### src/rtl/fc_mac_ctrl_pkg.sv
// rtl/fc_mac_ctrl_pkg.sv - shared sizes and FSM encoding for the FC MAC controller and datapath
package fc_mac_ctrl_pkg;
  localparam int FEAT_W = 108;
  localparam int LANES  = 3;
  localparam int BEATS  = FEAT_W / LANES;
  localparam int ACC_W  = 8;

  localparam logic [2:0] S_IDLE  = 3'd0;
  localparam logic [2:0] S_CLEAR = 3'd1;
  localparam logic [2:0] S_RUN   = 3'd2;
  localparam logic [2:0] S_DRAIN = 3'd3;
  localparam logic [2:0] S_OUT   = 3'd4;

  typedef enum logic [2:0] {
    IDLE  = S_IDLE,
    CLEAR = S_CLEAR,
    RUN   = S_RUN,
    DRAIN = S_DRAIN,
    OUT   = S_OUT
  } fc_state_e;
endpackage

### src/rtl/fc_feat_shifter.sv
// rtl/fc_feat_shifter.sv - lane-sliced feature shift register; each lane emits its slice MSB-first
module fc_feat_shifter #(
  parameter int FEAT_W = 108,
  parameter int LANES  = 3
) (
  input  logic              clk,
  input  logic              rst,
  input  logic              load,
  input  logic              shift,
  input  logic [FEAT_W-1:0] feat_in,
  output logic [LANES-1:0]  lanes
);
  localparam int BEATS = FEAT_W / LANES;

  logic [FEAT_W-1:0] feat_q;

  always_ff @(posedge clk or posedge rst) begin
    if (rst) begin
      feat_q <= '0;
    end else if (load) begin
      feat_q <= feat_in;
    end else if (shift) begin
      for (int j = 0; j < LANES; j++) begin
        feat_q[j*BEATS +: BEATS] <= {feat_q[j*BEATS +: BEATS-1], 1'b0};
      end
    end
  end

  // After k shifts the top of slice j holds original bit (j+1)*BEATS-1-k.
  always_comb begin
    lanes = '0;
    for (int j = 0; j < LANES; j++) begin
      lanes[j] = feat_q[(j+1)*BEATS-1];
    end
  end
endmodule

### src/rtl/fc_mac_ctrl.sv
// rtl/fc_mac_ctrl.sv - sequences one binary-feature inference through the MAC datapath
module fc_mac_ctrl #(
  parameter int FEAT_W = fc_mac_ctrl_pkg::FEAT_W,
  parameter int LANES  = fc_mac_ctrl_pkg::LANES,
  parameter int ACC_W  = fc_mac_ctrl_pkg::ACC_W
) (
  input  logic                    clk,
  input  logic                    rst,
  input  logic                    start_valid,
  output logic                    start_ready,
  input  logic [FEAT_W-1:0]       feat_in,
  input  logic                    abort,
  output logic [LANES-1:0]        mac_in,
  output logic                    mac_en,
  output logic                    mac_clr,
  input  logic signed [ACC_W-1:0] acc1,
  input  logic signed [ACC_W-1:0] acc2,
  output logic                    res_valid,
  input  logic                    res_ready,
  output logic [1:0]              res_out,
  output logic                    busy,
  output logic [5:0]              beat_idx
);
  import fc_mac_ctrl_pkg::*;

  localparam int          NBEATS    = FEAT_W / LANES;
  localparam logic [5:0]  LAST_BEAT = 6'(NBEATS - 1);

  logic [2:0]       state;
  logic [LANES-1:0] lanes;

  assign start_ready = (state == S_IDLE);
  assign mac_clr     = (state == S_CLEAR);
  assign mac_en      = (state == S_RUN);
  assign res_valid   = (state == S_OUT);
  assign busy        = (state != S_IDLE);
  assign mac_in      = mac_en ? lanes : '0;

  fc_feat_shifter #(
    .FEAT_W (FEAT_W),
    .LANES  (LANES)
  ) u_shifter (
    .clk     (clk),
    .rst     (rst),
    .load    (start_ready && start_valid),
    .shift   (mac_en),
    .feat_in (feat_in),
    .lanes   (lanes)
  );

  always_ff @(posedge clk or posedge rst) begin
    if (rst) begin
      state    <= S_IDLE;
      beat_idx <= '0;
      res_out  <= '0;
    end else begin
      case (state)
        S_IDLE: begin
          if (start_valid) state <= S_CLEAR;
        end
        S_CLEAR: begin
          beat_idx <= '0;
          state    <= abort ? S_IDLE : S_RUN;
        end
        S_RUN: begin
          if (abort) begin
            state    <= S_IDLE;
            beat_idx <= '0;
          end else if (beat_idx == LAST_BEAT) begin
            state    <= S_DRAIN;
            beat_idx <= '0;
          end else begin
            beat_idx <= beat_idx + 6'd1;
          end
        end
        S_DRAIN: begin
          if (abort) begin
            state <= S_IDLE;
          end else begin
            // Class sign bits: non-negative accumulator reads as 1.
            res_out <= {~acc1[ACC_W-1], ~acc2[ACC_W-1]};
            state   <= S_OUT;
          end
        end
        S_OUT: begin
          if (res_ready) state <= S_IDLE;
        end
        default: state <= S_IDLE;
      endcase
    end
  end
endmodule

### config.mk
export PLATFORM = asap7
export DESIGN_NAME = fc_mac_ctrl
export DESIGN_NICKNAME = d
export VERILOG_FILES = /design/src/rtl/fc_mac_ctrl_pkg.sv /design/src/rtl/fc_feat_shifter.sv /design/src/rtl/fc_mac_ctrl.sv
export SDC_FILE = /design/constraint.sdc
export NUM_CORES = 1
export LEC_CHECK = 0
export BUFFER_PORTS_ARGS = -buffer_cell BUFx3_ASAP7_75t_R
export CORE_ASPECT_RATIO = 1.2
export CORE_MARGIN = 2.5
export CORE_UTILIZATION = 51
export CORNER = WC
export DETAILED_ROUTE_END_ITERATION = 8
export GPL_ROUTABILITY_DRIVEN = 1
export PLACE_DENSITY = 0.86
export SLEW_MARGIN = 20
export SYNTH_ARGS = -nofsm -noshare
export SYNTH_HDL_FRONTEND = slang
export SYNTH_SLANG_ARGS = --single-unit
### constraint.sdc
# times in ps, capacitances in fF
create_clock -name clk -period 566 [get_ports clk]
set_clock_uncertainty 15 [all_clocks]
set_input_delay 56.6 -clock clk [delete_from_list [all_inputs] [get_ports clk]]
set_output_delay 56.6 -clock clk [all_outputs]
set_load 1 [all_outputs]
==> impl_metrics.env, run 1 <==
export IMPL_outcome="completed"
export IMPL_cts_sinks=119
export IMPL_ys_ff_latch=119
export IMPL_clock_fmax_ghz=1.87
export IMPL_period_share_pct=94.3
export IMPL_mappedNetlistArea_sq_um=95.3
export IMPL_initial_utilization_pct=52.6
export IMPL_numCtsBuffers=17
export IMPL_dp_cells=880
export IMPL_rows=54
export IMPL_synthArstFlopShare_pct=100
export IMPL_synth_top_cell_area_share_pct=47.3
export IMPL_dp_slack_ps=73.3
export IMPL_grt_pass1_vias=7375
export IMPL_syn_area_per_cell_sq_um=0.168
export IMPL_die_y_microns=20.0
export IMPL_drc=0
export IMPL_n_antenna_cell=0
export IMPL_crit_arrival_ps=606
export IMPL_die_area_sq_um=349
export IMPL_cp_end_kind="flip-flop"
export IMPL_die_w_microns=17.5
export IMPL_synth_ff_type="DFFASRHQNx1"
export IMPL_drv_slew=0
export IMPL_yosys_cell_types_count=32
export IMPL_cap_violations=0
export IMPL_grt_pass1_wl_mm=3.75
export IMPL_yosysTopAreaCell="DFFASRHQNx1"
export IMPL_ys_seq_area_share_pct=47.3
export IMPL_rsz0062_at_grt="no"
export IMPL_first_pass_iters=4
export IMPL_hold_violations=0
export IMPL_grt_max_degree=102
export IMPL_drt_initial_drc_count=231
export IMPL_synth_area_top_cells="DFFASRHQNx1 (47%), AOI211x1 (18%), OA21x2 (11%), AO21x1 (9.5%), BUFx2 (2.5%)"
export IMPL_postRouteAntennaNets=0
export IMPL_num_vias=8371
export IMPL_ys_warn_count=1
export IMPL_reg2reg_depth=7
export IMPL_post_route_min_period_ps=534
export IMPL_yosys_top_cells_count="DFFASRHQNx1 (119), OA21x2 (106), AO21x1 (104)"
export IMPL_critPathMaxFanout=44
export IMPL_wl_per_cell_microns=2.16
export IMPL_clk_latency_ps=122
export IMPL_max_slew_margin_pct=21.9
export IMPL_yosysMostFrequentCell="DFFASRHQNx1"
export IMPL_drive_gt1_share_pct=55.3
export IMPL_core_sq_um=181
export IMPL_vias_per_cell=6.78
export IMPL_required_ps=638
export IMPL_worstSetupPathType="flip-flop to flip-flop"
export IMPL_root_buffer="BUFx4"
export IMPL_clk_pin_slew_ps=20
export IMPL_track_usage_pct=8.18
export IMPL_wl_mm=2.67
export IMPL_io_buffer_count=130
export IMPL_setup_tns_ps=0
export IMPL_io_pins=145
export IMPL_startpoint_type="flip-flop"
export IMPL_final_cells=1234
export IMPL_finalNetCount=1245
export IMPL_setup_ws_ps=32.2
export IMPL_p_per_area_mw_per_mm2=10100
export IMPL_cts_path_max_buffers=2
export IMPL_cts_tree="done"
export IMPL_hp_class="primary input to flip-flop"
export IMPL_gp_congestion=0.546
export IMPL_hpwl_mm=1.51
export IMPL_grt_overflow_total=0
export IMPL_nFillCells=637
export IMPL_p_leak_nw=1380
export IMPL_whs_path_depth=4
export IMPL_setup_viol=0
export IMPL_ir_worst_vdd_v=0.00382
export IMPL_regToRegSetupSlack_ps=32
export IMPL_postSynthCellCount=566
export IMPL_h_tree_depth=4
export IMPL_worst_slew_pin_slew_ps=250
export IMPL_syn2layout_area_growth_pct=47.6
[path summary, 6_finish.rpt]
path,start,to
max reg2reg,state[0],u_shifter.feat_q[6]
min reg2reg,beat_idx[5],beat_idx[5]
min,feat_in[47],u_shifter.feat_q[47]
min in group asynchronous,rst,u_shifter.feat_q[9]
max in group asynchronous,rst,u_shifter.feat_q[34]
max,state[0],u_shifter.feat_q[6]
[final cells by class]
| cell class | instances | area, sq um | share of cell area (%) |
|---|---|---|---|
| clock buffer | 28 | 4.97 | 3.53 |
| clock inverter | 1 | 0.0729 | 0.0518 |
| inverter | 23 | 1.17 | 0.829 |
| multi-input combinational | 364 | 43.4 | 30.8 |
| sequential | 119 | 45.1 | 32.1 |
| tap | 108 | 3.15 | 2.24 |
| tie | 119 | 5.21 | 3.70 |
| timing repair buffer | 471 | 37.6 | 26.7 |
| timing repair inverter | 1 | 0.0875 | 0.0622 |
[state kept, by name, indices dropped and copies added, names as in the netlist]
name	cells
beat_idx	6
res_out	2
state	3
u_shifter.feat_q	108
[where the power goes]
part           internal, mW  switching [mW]
registers             0.346          0.0668
clock network         0.139          0.0740
logic                 0.438           0.362
[layout by cell type (no fill, tap or decap), types with 2 or more instances in the layout]
| master | netlist | layout |
|---|---|---|
| BUFx2 | 33 | 329 |
| BUFx3 | 13 | 132 |
| DFFASRHQNx1 | 119 | 119 |
| TIEHIx1 | 1 | 119 |
| OA21x2 | 106 | 106 |
| AO21x1 | 104 | 104 |
| AOI211x1 | 100 | 100 |
| INVx1 | 22 | 21 |
| BUFx10 | 0 | 19 |
| BUFx6f | 9 | 10 |
| NAND2x1 | 6 | 6 |
| AND2x2 | 6 | 6 |
| NOR2x1 | 6 | 6 |
| OAI21x1 | 6 | 6 |
| OR4x1 | 5 | 5 |
| OR3x1 | 4 | 4 |
| AO221x1 | 4 | 4 |
| BUFx8 | 0 | 4 |
| AND3x1 | 3 | 3 |
| AND4x1 | 2 | 2 |
| BUFx16f | 0 | 2 |
| BUFx5 | 1 | 2 |
[timing repair]
action	4_1_cts	5_1_grt
resized for setup	1	3
endpoints found under the hold margin	178	121
setup buffers	2	0
hold buffers	184	136
setup endpoints to repair	4	3
cloned	0	1
[stage by stage]
step           hold WS (ps)  cell area [sq um]  util (%)  total power [mW]
2_1_floorplan          52.2                100         -             0.990
3_3_place_gp           66.1                111      61.5              1.02
3_5_place_dp           68.9                111      61.5              1.04
4_1_cts               -53.0                130      71.8              1.34
5_1_grt               -2.28                141      77.7              1.47
6_report               2.24                141      77.7              1.43
[critical path: stages, from the launching register on]
cell,delay (ps)
DFFASRHQNx1,107
BUFx2,54
AND3x4,49
AND2x4,77
BUFx5,86
AOI211x1,34
AO21x1,34
BUFx2,28
[cells by family (layout without fill, tap and decap cells)]
group | after synthesis | in the layout | synth area share, %
buffers and inverters | 82 | 524 | 7.16
AND/OR/NAND/NOR | 39 | 39 | 4.04
AO/OA/AOI/OAI | 324 | 324 | 41.3
XOR/XNOR | 1 | 1 | 0.168
flip-flops | 119 | 119 | 47.3
other | 1 | 119 | 0.0459
[per-layer routing]
layer / global-route usage, % / vias to the layer above / wire length (microns) / part of all wire (%)
M1: - / 3066 / - / -
M2: 15.9 / 4546 / 789 / 30
M3: 16.7 / 646 / 1450 / 54
M4: 2.77 / 113 / 278 / 10
M5: 4.61 / 0 / 156 / 5.8
M6: 0 / 0 / 0 / 0
M7: 0 / - / 0 / 0
Power figures use the tool's default switching activity.
==> run 2, diff against run 1 <==
--- a/config.mk
+++ b/config.mk
@@ -5,14 +5,14 @@
 export SDC_FILE = /design/constraint.sdc
 export NUM_CORES = 1
 export LEC_CHECK = 0
-export BUFFER_PORTS_ARGS = -buffer_cell BUFx3_ASAP7_75t_R
 export CORE_ASPECT_RATIO = 1.2
 export CORE_MARGIN = 2.5
-export CORE_UTILIZATION = 51
+export CORE_UTILIZATION = 55
 export CORNER = WC
 export DETAILED_ROUTE_END_ITERATION = 8
+export DONT_BUFFER_PORTS = 1
 export GPL_ROUTABILITY_DRIVEN = 1
-export PLACE_DENSITY = 0.86
+export PLACE_DENSITY = 0.83
 export SLEW_MARGIN = 20
 export SYNTH_ARGS = -nofsm -noshare
 export SYNTH_HDL_FRONTEND = slang
==> impl_metrics.env, run 2 (synthesized netlist as in run 1, its figures left out) <==
export IMPL_outcome="complete, but fails checks"
export IMPL_violations="negative hold slack"
export IMPL_clock_fmax_ghz=1.83
export IMPL_clk_pin_slew_ps=22
export IMPL_gp_congestion=0.551
export IMPL_max_slew_margin_pct=24.7
export IMPL_core_sq_um=168
export IMPL_die_w_microns=17.0
export IMPL_root_buffer="BUFx4"
export IMPL_hpwl_mm=1.48
export IMPL_io_buffer_count=0
export IMPL_vias_per_cell=7.17
export IMPL_grt_pass1_wl_mm=3.45
export IMPL_io_pins=145
export IMPL_hold_start="feat_in[93]"
export IMPL_worst_slew_pin_slew_ps=241
export IMPL_crit_arrival_ps=476
export IMPL_reg2reg_depth=7
export IMPL_final_cell_area_sq_um=132
export IMPL_layout_common_cells="BUFx2 (359), DFFASRHQNx1 (119), TIEHIx1 (119)"
export IMPL_p_leak_nw=1220
export IMPL_drt_initial_drc_count=345
export IMPL_hold_violations=51
export IMPL_drive_gt1_share_pct=51.5
export IMPL_dp_slack_ps=86.3
export IMPL_grt_overflow_total=0
export IMPL_cts_sinks=119
export IMPL_layout_commonest_cell="BUFx2"
export IMPL_initial_utilization_pct=56.9
export IMPL_timing_rr_end="u_shifter.feat_q[76]"
export IMPL_syn2layout_area_growth_pct=38.7
export IMPL_clk_latency_ps=124
export IMPL_post_route_min_period_ps=548
export IMPL_regToRegSetupSlack_ps=32
export IMPL_whs_path_depth=3
export IMPL_grt_max_degree=81
export IMPL_setup_ws_ps=18.4
export IMPL_die_area_sq_um=330
export IMPL_required_ps=494
export IMPL_cts_path_max_buffers=2
export IMPL_hp_class="primary input to flip-flop"
export IMPL_grt_pass1_vias=6499
export IMPL_rsz0062_at_grt="no"
export IMPL_h_tree_depth=4
export IMPL_p_per_area_mw_per_mm2=11000
export IMPL_cap_violations=0
export IMPL_postRouteAntennaNets=0
export IMPL_finalNetCount=1153
export IMPL_placed_area_sq_um=100
export IMPL_die_y_microns=19.4
export IMPL_ir_worst_vdd_v=0.00387
export IMPL_regToRegStartpoint="state[0]"
export IMPL_cts_resized=0
export IMPL_rows=52
export IMPL_numCtsBuffers=17
export IMPL_nFillCells=551
export IMPL_critPathMaxFanout=32
export IMPL_reg_top3="u_shifter.feat_q (108), beat_idx (6), state (3)"
export IMPL_whs_ps=-22.6
export IMPL_drv_slew=0
export IMPL_n_antenna_cell=0
export IMPL_period_share_pct=96.7
export IMPL_track_usage_pct=8.02
export IMPL_worstSetupPathType="flip-flop to output port"
export IMPL_setup_tns_ps=0
export IMPL_cts_tree="done"
export IMPL_wl_mm=2.71
export IMPL_cp_end_kind="output port"
export IMPL_drc=0
export IMPL_setup_viol=0
export IMPL_wl_per_cell_microns=2.37
export IMPL_startpoint_type="flip-flop"
export IMPL_largest_reg_flops=108
export IMPL_largest_register="u_shifter.feat_q"
export IMPL_first_pass_iters=4
export IMPL_min_to="u_shifter.feat_q[93]"
export IMPL_num_vias=8186
-- run 2: cell count changes in the layout (fill, tap and decap cells not counted), moves of 3 or more --
cell,before,now
INVx4,1,4
BUFx3,132,6
INVx3,1,4
BUFx2,329,359
INVx5,1,6
BUFx8,4,0
-- run 2: worst max path at each step --
| stage | from | to |
|---|---|---|
| final | state[0] | mac_en |
| after global placement | state[2] | u_shifter.feat_q[106] |
| after floorplan | state[0] | mac_in[0] |
| after global routing | state[0] | mac_en |
| after detailed placement | state[2] | u_shifter.feat_q[31] |
| after CTS | state[2] | mac_en |
-- run 2: stage by stage --
stage	std cells	total power, mW	util (%)	hold WS (ps)
4_1_cts	939	1.34	69.6	-77.8
5_1_grt	1141	1.50	78.9	-29.3
2_1_floorplan	684	0.990	-	52.2
3_3_place_gp	749	0.999	59.8	52.3
3_5_place_dp	749	1.02	59.8	52.6
6_report	1141	1.45	78.9	-22.6
-- run 2: critical path, stage by stage (launching register included) --
cell	delay [ps]
DFFASRHQNx1	129
NAND2x2	38
OR2x2	63
INVx5	59
BUFx6f	58
-- run 2: metal layers --
metal | routed length [microns] | GRT usage (%) | vias up | part of all wire (%)
M2 | 794 | 16.0 | 4424 | 29
M1 | - | - | 2885 | -
M3 | 1460 | 16.6 | 754 | 54
M6 | 0 | 0 | 0 | 0
M5 | 161 | 3.32 | 0 | 5.9
M4 | 293 | 3.20 | 123 | 11
M7 | 0 | 0 | - | 0
-- run 2: report_power, final --
group	total [mW]	switching, mW	internal [mW]	leakage, nW
Clock	0.209	0.0903	0.118	97.1
Combinational	0.825	0.374	0.450	839
Sequential	0.416	0.0706	0.345	282
-- run 2: cell type report --
class                           instances  area (sq um)  area share, %
Clock buffer                           19          3.78           2.86
Inverter                               23          1.12          0.849
Tie cell                              119          5.21           3.94
Multi-Input combinational cell        364          43.3           32.8
Clock inverter                         13          1.17          0.882
Sequential cell                       119          45.1           34.1
Tap cell                              104          3.03           2.29
Timing Repair Buffer                  380          29.5           22.3
-- run 2: repair_timing --
item | in CTS | in global routing
endpoints found under the hold margin | 198 | 176
hold buffers | 158 | 192
setup buffers | 0 | 6
setup endpoints to repair | 0 | 4
==> run 3, diff against run 2 <==
--- a/config.mk
+++ b/config.mk
@@ -12,7 +12,7 @@
 export DETAILED_ROUTE_END_ITERATION = 8
 export DONT_BUFFER_PORTS = 1
 export GPL_ROUTABILITY_DRIVEN = 1
-export PLACE_DENSITY = 0.83
+export PLACE_DENSITY = 0.8
 export SLEW_MARGIN = 20
 export SYNTH_ARGS = -nofsm -noshare
 export SYNTH_HDL_FRONTEND = slang
==> constraint.sdc (replaced) <==
# times in ps, capacitances in fF
create_clock -name clk -period 630 [get_ports clk]
set_clock_uncertainty 15 [all_clocks]
set_input_delay 63 -clock clk [delete_from_list [all_inputs] [get_ports clk]]
set_output_delay 63 -clock clk [all_outputs]
set_load 1 [all_outputs]
==> impl_metrics.env, run 3 (synthesized netlist as in run 1, its figures left out) <==
export IMPL_drc=0
export IMPL_crit_chain="NAND2x2 > OR2x2 > INVx5 > AND2x2"
export IMPL_die_y_microns=19.4
export IMPL_reg_top3="u_shifter.feat_q (108), beat_idx (6), state (3)"
export IMPL_hpwl_mm=1.38
export IMPL_cp_end_kind="output port"
export IMPL_clock_fmax_ghz=1.76
export IMPL_rsz0062_at_grt="no"
export IMPL_multi_input_area_sq_um=43.3
export IMPL_drive_gt1_share_pct=50.6
export IMPL_whs_path_depth=3
export IMPL_reg2reg_depth=7
export IMPL_largest_register="u_shifter.feat_q"
export IMPL_grt_max_degree=104
export IMPL_io_pins=145
export IMPL_first_pass_iters=4
export IMPL_clk_pin_slew_ps=22
export IMPL_ir_worst_vdd_v=0.00359
export IMPL_initial_utilization_pct=56.9
export IMPL_largest_reg_flops=108
export IMPL_grt_overflow_total=0
export IMPL_postRouteAntennaNets=0
export IMPL_p_per_area_mw_per_mm2=9890
export IMPL_grt_pass1_vias=6533
export IMPL_syn2layout_area_growth_pct=37.5
export IMPL_layout_common_cells="BUFx2 (344), DFFASRHQNx1 (119), TIEHIx1 (119)"
export IMPL_num_vias=7942
export IMPL_cp_slowest_cell="DFFASRHQNx1"
export IMPL_post_route_min_period_ps=567
export IMPL_final_cell_area_sq_um=131
export IMPL_finalNetCount=1134
export IMPL_hold_violations=1
export IMPL_cts_tree="done"
export IMPL_period_share_pct=89.9
export IMPL_wl_mm=2.60
export IMPL_vias_per_cell=7.08
export IMPL_numCtsBuffers=17
export IMPL_worst_slew_pin_slew_ps=169
export IMPL_max_slew_margin_pct=47.1
export IMPL_die_area_sq_um=330
export IMPL_worstSetupPathType="flip-flop to output port"
export IMPL_wl_per_cell_microns=2.32
export IMPL_layout_commonest_cell="BUFx2"
export IMPL_startpoint="state[2]"
export IMPL_setup_tns_ps=0
export IMPL_critPathMaxFanout=43
export IMPL_required_ps=552
export IMPL_cp_endpoint="mac_in[0]"
export IMPL_cts_sinks=119
export IMPL_drt_initial_drc_count=265
export IMPL_regToRegStartpoint="state[2]"
export IMPL_cts_path_max_buffers=2
export IMPL_track_usage_pct=7.78
export IMPL_setup_viol=0
export IMPL_setup_ws_ps=63.4
export IMPL_drv_slew=0
export IMPL_crit_arrival_ps=489
export IMPL_nFillCells=609
export IMPL_timing_rr_end="u_shifter.feat_q[99]"
export IMPL_p_leak_nw=1200
export IMPL_hp_class="primary input to flip-flop"
export IMPL_clk_latency_ps=123
export IMPL_h_tree_depth=4
export IMPL_gp_congestion=0.587
export IMPL_n_antenna_cell=0
export IMPL_io_buffer_count=0
export IMPL_outcome="complete, but fails checks"
export IMPL_cap_violations=0
export IMPL_rows=52
export IMPL_grt_pass1_wl_mm=3.38
export IMPL_root_buffer="BUFx4"
export IMPL_whs_ps=-4.51
export IMPL_dp_slack_ps=94.3
export IMPL_cp_slowest_stage_delay_ps=136
export IMPL_core_sq_um=168
export IMPL_startpoint_type="flip-flop"
export IMPL_regToRegSetupSlack_ps=92
export IMPL_placed_area_sq_um=99.4
export IMPL_violations="negative hold slack"
export IMPL_seq_area_sq_um=45.1
export IMPL_die_w_microns=17.0
-- run 3: how the worst min path moves through the flow --
stage	from	end
2_1_floorplan	feat_in[100]	u_shifter.feat_q[100]
3_3_place_gp	feat_in[73]	u_shifter.feat_q[73]
3_5_place_dp	feat_in[73]	u_shifter.feat_q[73]
4_1_cts	feat_in[43]	u_shifter.feat_q[43]
5_1_grt	feat_in[83]	u_shifter.feat_q[83]
6_report	feat_in[83]	u_shifter.feat_q[83]
-- run 3: worst max-delay path, delay by kind of cell, from the launching register on --
kind | cells | cell delay (ps)
and+or+nand+nor | 3 | 158
DFF | 1 | 136
buffers and inverters | 1 | 68
-- run 3: layout make-up --
| type | instances | share of cell area (%) |
|---|---|---|
| repair buffers | 361 | 21.4 |
| clock buffers | 21 | 3.19 |
| tie cells | 119 | 3.97 |
| inverters | 23 | 0.857 |
| well taps | 104 | 2.31 |
| multi-input cells | 364 | 33.1 |
| flip-flops and latches | 119 | 34.4 |
| clock inverters | 11 | 0.801 |
-- run 3: per-layer routing --
| layer | wire length, microns | GRT usage, % | part of all wire [%] |
|---|---|---|---|
| M4 | 290 | 3.40 | 11 |
| M3 | 1380 | 15.3 | 53 |
| M5 | 166 | 3.17 | 6.4 |
| M7 | 0 | 0 | 0 |
| M2 | 766 | 16.3 | 29 |
| M6 | 0 | 0 | 0 |
-- run 3: metrics by stage --
stage	cells	hold WS, ps	util, %	total power [mW]
floorplan	684	58.6	-	0.890
global placement	742	58.7	59.3	0.890
detailed placement	742	59.0	59.3	0.903
CTS	930	-71.2	69.2	1.20
global route	1122	-10.8	78.2	1.34
finish	1122	-4.51	78.2	1.30
-- run 3: what timing repair did --
| action | CTS | global route |
|---|---|---|
| setup buffers | 0 | 0 |
| hold buffers | 156 | 188 |
| endpoints found under the hold margin | 199 | 199 |
| gates resized for setup | 0 | 0 |
-- run 3: report_power, final --
part / leakage [nW] / internal (mW) / total (mW) / switching, mW
Combinational: 814 / 0.403 / 0.728 / 0.324
Sequential: 282 / 0.310 / 0.372 / 0.0619
Clock: 104 / 0.116 / 0.196 / 0.0804
Total: 1200 / 0.829 / 1.30 / 0.466
